`src/rtl/shift_deser.sv`:
```
// Serial-to-parallel deserializer: receives 16-bit words one bit per clock,
// MSB-first or LSB-first as chosen at frame start, with abort support.
module shift_deser (
  input  logic        i_clk,
  input  logic        i_rst,
  input  logic        i_start,
  input  logic        i_dir,
  input  logic        i_sdata,
  input  logic        i_abort,
  output logic [15:0] o_data,
  output logic        o_valid,
  output logic        o_busy
);

  typedef enum logic {
    IDLE  = 1'b0,
    SHIFT = 1'b1
  } state_t;

  state_t      state_q, state_d;
  logic [15:0] sr_q, sr_d;
  logic [3:0]  cnt_q, cnt_d;
  logic        dir_q, dir_d;
  logic [15:0] data_q, data_d;
  logic        valid_q, valid_d;
  logic [15:0] sr_shift;
  logic        start_ok;
  logic        last_bit;

  assign start_ok = i_start && !i_abort;
  assign last_bit = (cnt_q == 4'd15);
  assign sr_shift = dir_q ? {i_sdata, sr_q[15:1]} : {sr_q[14:0], i_sdata};

  always_ff @(posedge i_clk or posedge i_rst) begin
    if (i_rst) begin
      state_q <= IDLE;
    end else begin
      state_q <= state_d;
    end
  end

  always_comb begin
    state_d = state_q;
    case (state_q)
      IDLE:    if (start_ok) state_d = SHIFT;
      SHIFT:   if (i_abort || last_bit) state_d = IDLE;
      default: state_d = IDLE;
    endcase
  end

  always_comb begin
    sr_d    = sr_q;
    cnt_d   = cnt_q;
    dir_d   = dir_q;
    data_d  = data_q;
    valid_d = 1'b0;
    if (state_q == IDLE) begin
      if (start_ok) begin
        sr_d  = 16'h0000;
        cnt_d = 4'd0;
        dir_d = i_dir;
      end
    end else if (!i_abort) begin
      // The completed word includes the sample taken on this same edge.
      sr_d  = sr_shift;
      cnt_d = cnt_q + 4'd1;
      if (last_bit) begin
        data_d  = sr_shift;
        valid_d = 1'b1;
      end
    end
  end

  always_ff @(posedge i_clk or posedge i_rst) begin
    if (i_rst) begin
      sr_q    <= 16'h0000;
      cnt_q   <= 4'd0;
      dir_q   <= 1'b0;
      data_q  <= 16'h0000;
      valid_q <= 1'b0;
    end else begin
      sr_q    <= sr_d;
      cnt_q   <= cnt_d;
      dir_q   <= dir_d;
      data_q  <= data_d;
      valid_q <= valid_d;
    end
  end

  always_comb begin
    o_busy  = (state_q == SHIFT);
    o_data  = data_q;
    o_valid = valid_q;
  end

endmodule
```
`config.mk`:
```
export PLATFORM = ihp-sg13g2
export DESIGN_NAME = shift_deser
export DESIGN_NICKNAME = d
export VERILOG_FILES = /design/src/rtl/shift_deser.sv
export SDC_FILE = /design/constraint.sdc
export NUM_CORES = 1
export LEC_CHECK = 0
export ABC_AREA = 1
export ABC_CLOCK_PERIOD_IN_PS = 2160
export BUFFER_PORTS_ARGS = -buffer_cell sg13g2_buf_2
export CAP_MARGIN = 15
export CORE_ASPECT_RATIO = 1.75
export CORE_MARGIN = 20
export CORE_UTILIZATION = 40
export CTS_CLUSTER_SIZE = 6
export DETAILED_ROUTE_END_ITERATION = 10
export GPL_TIMING_DRIVEN = 0
export HOLD_SLACK_MARGIN = 0.02
export SLEW_MARGIN = 0
export SYNTH_ARGS = -nofsm -noshare
export SYNTH_HDL_FRONTEND = slang
export SYNTH_SLANG_ARGS = --single-unit
export TNS_END_PERCENT = 20
```
`constraint.sdc`:
```
create_clock -name i_clk -period 2.16 [get_ports i_clk]
set_clock_uncertainty 0.1 [all_clocks]
set_input_delay 0.108 -clock i_clk [delete_from_list [all_inputs] [get_ports i_clk]]
set_output_delay 0.108 -clock i_clk [all_outputs]
set_load 0.01 [all_outputs]
```
==> results.ini, run 1 <==
[timing]
drv_fanout=0
fmax_mhz=732
holdWs_ns=0.0822
rsz0062_at_grt=no
hold_violations=0
fin_crit_ns=1.37
fin_ws_ns=0.794
worst_slew_pin_slew_ns=0.244
slew_violations=0
setup_viol=0
finalCritPeriodShare=0.632
setup_tns_ns=0
slew_headroom=0.903

[drt]
drc_errors=0
ant_nets=0
dr_wl_metal3_um=2330
wl_per_cell_um=21.8
metal2_length_um=3290
vias_per_cell=5.67
drt_iter0_drc=102
highest_layer=Metal4
drtPass1Iterations=4
wl_um=5800
vias=1509
wl_metal4_um=186

[placed_design]
port_buffers=23
dp_slack_ns=0.804
dp_hpwl_um=4580
gp_routability_congestion=0.476
post-place-cells=252
placed_area_um2=3590

[power_and_ir_drop]
leakage_nw=254
peakVddDrop_v=0.00853
total_power_mw=1.48
combPwrFrac=0.085
seqPwrFrac=0.708
p_int_mw=1.22
power-per-cell-area_nw_per_um2=390
p_sw_frac=0.172
clkPwrFrac=0.207
p_sw_uw=254

[yosys]
synth_common_cells=69 x nand2_1, 39 x dfrbpq_1, 35 x o21ai_1
syn_inst=211
synth_top_area_cell=dfrbpq_1
ys_warn_count=1
synthesis.nets=217
ys_types=14
synth-seq-cells=39
yosysMostFrequentCell=nand2_1
yosysTopAreaCellShare=0.588
yosys_most_used_dff=dfrbpq_1
avgSynthCellArea_um2=15.4
seq_area_frac_synth=0.588
synth_area_um2=3250
netlist_top_cells_area=dfrbpq_1 59%, nand2_1 15%, o21ai_1 9.8%, nand3_1 4.7%, inv_1 4.4%

[critical_path]
start_kind=register
crit_fanout=8
required_ns=2.17
end_kind=register
worstPathArrival_ns=1.37
worstSetupPathType=register to register

[global_routing]
grt_usage=0.0497
grt_pass1_vias=1462
antenna_found_initial=0
grt_pass1_wl_um=9140
grt_max_degree=9
grt-ovfl-total=0

[cells_and_area]
fin_nets=273
nFillCells=481
final_cell_count_no_fill=266
stdcell_area_um2=3790
syn_to_final_growth_pct=16.6
n_antenna_cell=0
drive_gt1_frac=0.135
fin_util=0.494

[clock_network]
h-tree-depth=3
cts_tree=built
root_buffer=buf_4
cts_resized=0
path_clk_slew_ns=0.04
numCtsBuffers=9
clkSinkCount=39
cts.path.max_buffers=2
insertion_delay_ns=0.22

[die]
tapCellCount=0
num_rows=30
fp.dieH_um=159
fp.dieW_um=108
start_util=0.423
core_area_um2=7670
die_area_um2=17200
ios=24

[run_status]
outcome=finished clean

[hold_path]
hold_class=input pin to register

[run]
cap_violations=0

-- path summary, 6_finish.rpt --
path / to / cells past startpoint / slack (ns) / from
max: o_data[0]$_DFFE_PP0P_ / 9 / 0.79 / o_busy$_DFF_PP0_
min: sr_q[15]$_DFFE_PP0P_ / 5 / 0.08 / i_sdata
max reg2reg: o_data[0]$_DFFE_PP0P_ / 9 / 0.79 / o_busy$_DFF_PP0_
min reg2reg: o_data[6]$_DFFE_PP0P_ / 2 / 0.18 / o_data[6]$_DFFE_PP0P_
max in group asynchronous: o_data[6]$_DFFE_PP0P_ / 4 / 1.43 / i_rst
min in group asynchronous: sr_q[7]$_DFFE_PP0P_ / 3 / 0.20 / i_rst
-- logic make-up after synthesis --
family | count (synthesis) | share of synthesized area
AND/OR/NAND/NOR | 95 | 0.231
buffers and inverters | 38 | 0.0726
flip-flops | 39 | 0.588
AO/OA/AOI/OAI | 39 | 0.109
-- power groups by stage --
stage                     clock, mW  combinational, mW  sequential, mW
after floorplan                   0             0.0751            1.05
after detailed placement          0              0.117            1.06
after global routing          0.350              0.140            1.05
after global placement            0              0.103            1.06
after CTS                     0.319              0.125            1.05
final                         0.306              0.125            1.05
-- per-layer routing --
metal | GRT usage | vias up
Metal5 | 0 | -
Metal4 | 0 | 0
Metal3 | 0.0664 | 24
Metal2 | 0.143 | 673
Metal1 | - | 812
-- critical path, cell delays in order (launching register included) --
cell      delay, ns
dfrbpq_1       0.20
inv_1          0.08
nor2_1         0.06
buf_1          0.10
buf_1          0.18
nand2_2        0.16
buf_4          0.12
buf_1          0.13
nand2_1        0.06
nand2_1        0.05
-- layout make-up --
cell class,instances,area [um^2],share of cell area
Multi-Input combinational cell,134,1100,0.291
Timing Repair Buffer,45,405,0.107
Inverter,26,142,0.0373
Sequential cell,39,1910,0.504
Buffer,12,94.3,0.0249
Clock buffer,9,131,0.0345
Clock inverter,1,5.44,0.00144
-- cells in the final DEF, fill, tap and decap left out --
master / count
a21oi_1: 4
buf_1: 29
buf_2: 23
buf_4: 10
dfrbpq_1: 39
dlygate4sd3_1: 4
inv_1: 27
nand2_1: 69
nand2_2: 2
nand3_1: 17
nand3b_1: 1
nand4_1: 1
nor2_1: 2
nor2b_1: 2
nor3_2: 1
o21ai_1: 35
-- flip-flops by register name, summed over array words and instances, names as in the netlist --
name,flops
cnt_q,4
dir_q,1
sr_q,16
o_busy,1
o_data,16
o_valid,1
-- what timing repair did --
| item | 4_1_cts | 5_1_grt |
|---|---|---|
| endpoints found under the hold margin | 2 | 0 |
| hold buffers | 4 | 0 |
| setup buffers | 0 | 0 |
No activity file was read; power rests on OpenSTA's default activity.
==> run 2, diff against run 1 <==
Settings changed: ABC_AREA 1 to 0, ABC_CLOCK_PERIOD_IN_PS 2160 to 1200.
Clock period 2.16 ns to 1.2 ns, I/O delays scaled along.
==> run 2 against run 1 <==
Effect of this change: area after synthesis down 1.4%; die area down 0.97%; via count down 22%; global-route usage down 0.36 points; first-iteration DRC count down 12%; cell area about the same; routed wire length down 7.7%; setup slack worse by 0.74 ns; fmax up 19%; count of clock-buffer cells in the layout unchanged; register-to-register slack worse by 0.74 ns.
==> results.ini, run 2 <==
[die]
ios=24  ; unchanged
core_area_um2=7620  ; -0.71%
fp.dieH_um=158  ; -0.52%
die_area_um2=17100  ; -0.97%
start_util=0.420  ; -0.00293
tapCellCount=0  ; unchanged
num_rows=30  ; unchanged
fp.dieW_um=108  ; -0.44%

[critical_path]
rr_startpoint=dir_q$_DFFE_PP0P_
reg2reg_to=sr_q[7]$_DFFE_PP0P_
path_buf_inv=3  ; -2
worstPathArrival_ns=1.16  ; -0.21 ns
worstSetupPathType=register to register
critPathSlowestCell=mux2_1
crit_family=buffers and inverters
worst_r2r_path_depth=6  ; -3
end_kind=register
crit_top_cell=buf_4
required_ns=1.21  ; -0.96 ns
crit_fanout=8  ; unchanged
crit_path_cell_trace=buf_4 > buf_2 > buf_4 > mux2_1 > and2_1 > a21o_1
r2r_slack_ns=0.05  ; -0.74 ns
start_kind=register
max_stage_delay_ns=0.19  ; about the same

[global_routing]
grt-ovfl-total=0  ; unchanged
grt_max_degree=9  ; unchanged
grt_usage=0.0460  ; -0.00361
antenna_found_initial=0  ; unchanged
grt_pass1_vias=1265  ; -13%
grt_pass1_wl_um=8260  ; -9.6%

[yosys]
ys_warn_count=1  ; unchanged
synth_top_area_cell=dfrbpq_1
yosys_most_used_dff=dfrbpq_1
synth_common_cells=39 x dfrbpq_1, 28 x mux2_1, 16 x a21o_1, 16 x and2_1, 7 x mux2_2
yosysMostFrequentCell=dfrbpq_1
synth-seq-cells=39  ; unchanged
syn_inst=139  ; -34%
seq_area_frac_synth=0.596  ; +0.00832
ys_types=20  ; +6
synthesis.nets=145  ; -33%
synth_area_um2=3200  ; -1.4%
avgSynthCellArea_um2=23.1  ; +50%
yosysTopAreaCellShare=0.596  ; +0.00832
netlist_top_cells_area=dfrbpq_1 60%, mux2_1 16%, a21o_1 6.3%, and2_1 4.5%, mux2_2 4.4%

[drt]
drtPass1Iterations=4  ; unchanged
wl_um=5360  ; -7.7%
vias=1178  ; -22%
vias_per_cell=6.20  ; +9.3%
ant_nets=0  ; unchanged
drc_errors=0  ; unchanged
drt_iter0_drc=90  ; -12%
wl_per_cell_um=28.2  ; +29%

[cells_and_area]
layout_commonest_cell=dfrbpq_1
fin_nets=197  ; -28%
final_cell_count_no_fill=190  ; -29%
drive_gt1_frac=0.295  ; +0.159
syn_to_final_growth_pct=18.2
seq_area_um2=1920  ; +0.38%
multi_input_area_um2=1210  ; +9.7%
n_antenna_cell=0  ; unchanged
nFillCells=443  ; -7.9%
layout_common_cells=35 x dfrbpq_1, 28 x mux2_1, 25 x buf_2

[timing]
hold_violations=0  ; unchanged
finalCritPeriodShare=0.956  ; +0.324
fmax_mhz=872  ; +19%
fin_crit_ns=1.15  ; -0.219 ns
worst_slew_pin_slew_ns=0.237  ; -0.00644 ns
setup_viol=0  ; unchanged
drv_fanout=0  ; unchanged
holdWs_ns=0.0526  ; -0.0296 ns
slew_violations=0  ; unchanged
rsz0062_at_grt=no
slew_headroom=0.905  ; +0.00257

[clock_network]
root_buffer=buf_4
cts_tree=built
h-tree-depth=3  ; unchanged
clkSinkCount=39  ; unchanged
cts.path.max_buffers=2  ; unchanged
insertion_delay_ns=0.22  ; about the same
numCtsBuffers=9  ; unchanged
path_clk_slew_ns=0.04  ; about the same

[run]
cap_violations=0  ; unchanged

[placed_design]
gp_routability_congestion=0.494  ; +3.7%
port_buffers=22  ; -4.3%
post-place-cells=173  ; -31%
dp_hpwl_um=4050  ; -12%

[hold_path]
holdCritStartpoint=i_sdata
whs_path_depth=3  ; -2
hold_class=input pin to register
hold_end=o_data[0]$_DFFE_PP0P_

[power_and_ir_drop]
peakVddDrop_v=0.00567  ; -34%
leakage_nw=260  ; +2.1%
total_power_mw=2.67  ; +81%
power-per-cell-area_nw_per_um2=706  ; +81%

[run_status]
outcome=finished clean

-- run 2: where the power goes --
group          internal [mW]  switching, mW
clock                  0.277          0.276
combinational          0.133          0.107
sequential              1.84         0.0358
total                   2.25          0.419
-- run 2: how the worst max path moves through the flow --
stage,from,endpoint,cells past startpoint
final,dir_q$_DFFE_PP0P_,sr_q[7]$_DFFE_PP0P_,6
after global routing,cnt_q[1]$_DFFE_PP0P_,o_data[10]$_DFFE_PP0P_,4
after CTS,dir_q$_DFFE_PP0P_,sr_q[7]$_DFFE_PP0P_,6
after detailed placement,cnt_q[1]$_DFFE_PP0P_,o_data[15]$_DFFE_PP0P_,5
after global placement,cnt_q[0]$_DFFE_PP0P_,o_data[7]$_DFFE_PP0P_,4
after floorplan,cnt_q[0]$_DFFE_PP0P_,o_data[0]$_DFFE_PP0P_,4
-- run 2: cells by family after synthesis --
family	count (synthesis)	synth area share
AO/OA/AOI/OAI	22	0.0804
buffers and inverters	11	0.0294
flip-flops	39	0.596
multiplexers	35	0.202
AND/OR/NAND/NOR	32	0.0917
-- run 2: layer usage --
metal	part of all wire	vias up	GRT usage	routed length, um
Metal3	0.39	20	0.0645	2070
Metal5	0	-	0	0
Metal1	-	622	-	-
Metal4	0.026	0	0	141
Metal2	0.59	536	0.125	3150
-- run 2: cell type report --
cell class / instances / area share
inverters: 4 / 0.00575
flip-flops and latches: 39 / 0.506
multi-input cells: 89 / 0.320
clock inverters: 1 / 0.00144
plain buffers: 6 / 0.0187
repair buffers: 42 / 0.114
clock buffers: 9 / 0.0345
-- run 2: repair_timing --
action | CTS | global route
setup buffers | 3 | 1
endpoints found under the hold margin | 4 | 0
hold buffers | 4 | 0
setup endpoints to repair | 28 | 21
gates resized for setup | 13 | 6
pin swaps | 2 | 2
-- run 2: through the flow --
stage / utilization / cell area (um^2) / TNS [ns] / setup slack [ns]
6_report: 0.497 / 3790 / 0 / 0.0529
3_5_place_dp: 0.458 / 3490 / -6.67 / -0.468
4_1_cts: 0.493 / 3760 / 0 / 0.00974
5_1_grt: 0.497 / 3790 / 0 / 0.00125
2_1_floorplan: - / 3200 / 0 / 0.0127
3_3_place_gp: 0.447 / 3400 / -8.64 / -0.194
-- run 2: worst reg2reg max path: cells and delay by family, from the launching register on --
| kind | cells | stage delay [ns] |
|---|---|---|
| mux | 1 | 0.19 |
| simple gates | 1 | 0.09 |
| flops | 1 | 0.18 |
| compound gates | 1 | 0.10 |
| buf+inv | 3 | 0.38 |
==> run 3, diff against run 2 <==
--- a/config.mk
+++ b/config.mk
@@ -17,4 +17,5 @@
 export GPL_TIMING_DRIVEN = 0
 export HOLD_SLACK_MARGIN = 0.02
+export MAX_ROUTING_LAYER = Metal4
 export SLEW_MARGIN = 0
 export SYNTH_ARGS = -nofsm -noshare
==> constraint.sdc (replaced) <==
create_clock -name i_clk -period 1.2 [get_ports i_clk]
set_clock_uncertainty 0.1 [all_clocks]
set_input_delay 0.36 -clock i_clk [delete_from_list [all_inputs] [get_ports i_clk]]
set_output_delay 0.36 -clock i_clk [all_outputs]
set_load 0.01 [all_outputs]
==> run 3 against run 2 <==
Effect of this change: fmax increased by 0.11%; via count is 1.8% higher; setup slack improved by 0.0012 ns; core utilization is 0.57 points lower; critical path type unchanged; cell count is 1.1% lower; highest routed layer unchanged; die area unchanged; total power rose by 0.36%.
==> results.ini, run 3 (same netlist as run 2, synthesis figures left out) <==
[clock_network]
path_clk_slew_ns=0.04  ; about the same
cts_tree=built
root_buffer=buf_4
cts.path.max_buffers=2  ; unchanged
cts_hold_buf=0  ; -4
h-tree-depth=3  ; unchanged
clkSinkCount=39  ; unchanged
numCtsBuffers=9  ; unchanged
insertion_delay_ns=0.23  ; about the same

[power_and_ir_drop]
p_sw_uw=432  ; +3.2%
p_sw_frac=0.161  ; +0.00449
power-per-cell-area_nw_per_um2=717  ; +1.5%
peakVddDrop_v=0.00505  ; -11%
combPwrFrac=0.090  ; about the same
seqPwrFrac=0.699  ; -0.004
total_power_mw=2.68  ; +0.36%
clkPwrFrac=0.212  ; +0.005
leakage_nw=262  ; +0.80%
p_int_mw=2.25  ; -0.17%

[die]
num_rows=30  ; unchanged
fp.dieH_um=158  ; unchanged
ios=24  ; unchanged
die_area_um2=17100  ; unchanged
tapCellCount=0  ; unchanged
start_util=0.420  ; unchanged
fp.dieW_um=108  ; unchanged
core_area_um2=7620  ; unchanged

[drt]
drtPass1Iterations=4  ; unchanged
wl_metal4_um=122  ; -13%
wl_per_cell_um=29.5  ; +4.7%
ant_nets=0  ; unchanged
vias_per_cell=6.38  ; +2.9%
drc_errors=0  ; unchanged
vias=1199  ; +1.8%
wl_um=5550  ; +3.6%
dr_wl_metal3_um=2250  ; +8.8%
drt_iter0_drc=75  ; -17%
metal2_length_um=3170  ; +0.86%

[run]
cap_violations=0  ; unchanged

[cells_and_area]
drive_gt1_frac=0.309  ; +0.0138
nFillCells=447  ; +0.90%
layout_commonest_cell=dfrbpq_1
final_cell_count_no_fill=188  ; -1.1%
layout_common_cells=35 x dfrbpq_1, 28 x mux2_1, 26 x buf_2
stdcell_area_um2=3740  ; -1.1%
syn_to_final_growth_pct=16.8
fin_nets=195  ; -1.0%
n_antenna_cell=0  ; unchanged

[hold_path]
hold_class=register to register

[run_status]
outcome=finished clean

[global_routing]
grt-ovfl-total=0  ; unchanged
grt_max_degree=9  ; unchanged
antenna_found_initial=0  ; unchanged
grt_pass1_vias=1284  ; +1.5%
grt_pass1_wl_um=8650  ; +4.7%
grt_usage=0.0671  ; +0.0211

[placed_design]
gp_routability_congestion=0.600  ; +22%
dp_hpwl_um=4140  ; +2.1%
post-place-cells=173  ; unchanged
port_buffers=22  ; unchanged
placed_area_um2=3490  ; about the same

[critical_path]
worstPathArrival_ns=1.16  ; about the same
start_kind=register
end_kind=register
r2r_slack_ns=0.05  ; about the same
required_ns=1.22  ; about the same
worstSetupPathType=register to register
crit_fanout=8  ; unchanged

[timing]
fin_crit_ns=1.15  ; -0.00122 ns
fmax_mhz=873  ; +0.11%
setup_tns_ns=0  ; unchanged
rsz0062_at_grt=no
slew_headroom=0.908  ; +0.00246
hold_violations=0  ; unchanged
holdWs_ns=0.211  ; +0.158 ns
drv_fanout=0  ; unchanged
slew_violations=0  ; unchanged
setup_viol=0  ; unchanged
finalCritPeriodShare=0.955  ; -0.00102
worst_slew_pin_slew_ns=0.231  ; -0.00618 ns

==> run 3: cell types whose count changed in the layout (fill, tap and decap cells not counted), sizes merged <==
cell / previous run / this run
dlygate4sd3: 4 / 0
buf: 53 / 55
==> run 3: worst paths after layout <==
path | end | from | depth (start not counted)
max | sr_q[5]$_DFFE_PP0P_ | dir_q$_DFFE_PP0P_ | 6
min | sr_q[15]$_DFFE_PP0P_ | sr_q[15]$_DFFE_PP0P_ | 1
max reg2reg | sr_q[5]$_DFFE_PP0P_ | dir_q$_DFFE_PP0P_ | 6
min in group asynchronous | sr_q[5]$_DFFE_PP0P_ | i_rst | 3
max in group asynchronous | o_data[14]$_DFFE_PP0P_ | i_rst | 4
min reg2reg | sr_q[15]$_DFFE_PP0P_ | sr_q[15]$_DFFE_PP0P_ | 1
==> run 3: power groups by stage <==
stage | Sequential, mW | Combinational [mW] | Clock (mW)
after floorplan | 1.88 | 0.162 | 0
after global placement | 1.89 | 0.198 | 0
after detailed placement | 1.89 | 0.218 | 0
after CTS | 1.87 | 0.231 | 0.580
after global routing | 1.88 | 0.262 | 0.636
final | 1.87 | 0.240 | 0.567
==> run 3: metrics by stage <==
step	util	worst slack (ns)
finish	0.491	0.0541
global route	0.491	0.0000197
CTS	0.485	0.000896
detailed placement	0.458	-0.606
global placement	0.447	-0.270
floorplan	-	-0.0755
==> run 3: final cells by class <==
type,instances,area [um^2],area share
Timing Repair Buffer,40,388,0.104
Clock inverter,1,5.44,0.00145
Inverter,4,23.6,0.00630
Multi-Input combinational cell,89,1210,0.322
Buffer,6,70.8,0.0189
Sequential cell,39,1920,0.512
Clock buffer,9,131,0.0349
==> run 3: timing repair <==
action | in CTS | in global routing
setup endpoints to repair | 28 | 21
gates resized for setup | 14 | 7
setup buffers | 3 | 3
pin swaps | 3 | 2
==> run 3: worst max-delay path, cell delays in order, from the launching register on <==
cell      delay, ns
dfrbpq_1       0.18
buf_4          0.12
buf_2          0.11
buf_4          0.14
mux2_1         0.19
and2_1         0.08
a21o_1         0.10
==> run 3: per-layer routing <==
layer   vias up  track usage  part of all wire
Metal1      616            -                 -
Metal2      562        0.129              0.57
Metal3       21       0.0707              0.41
Metal4        0     0.000810             0.022
Metal5        -            -                 0
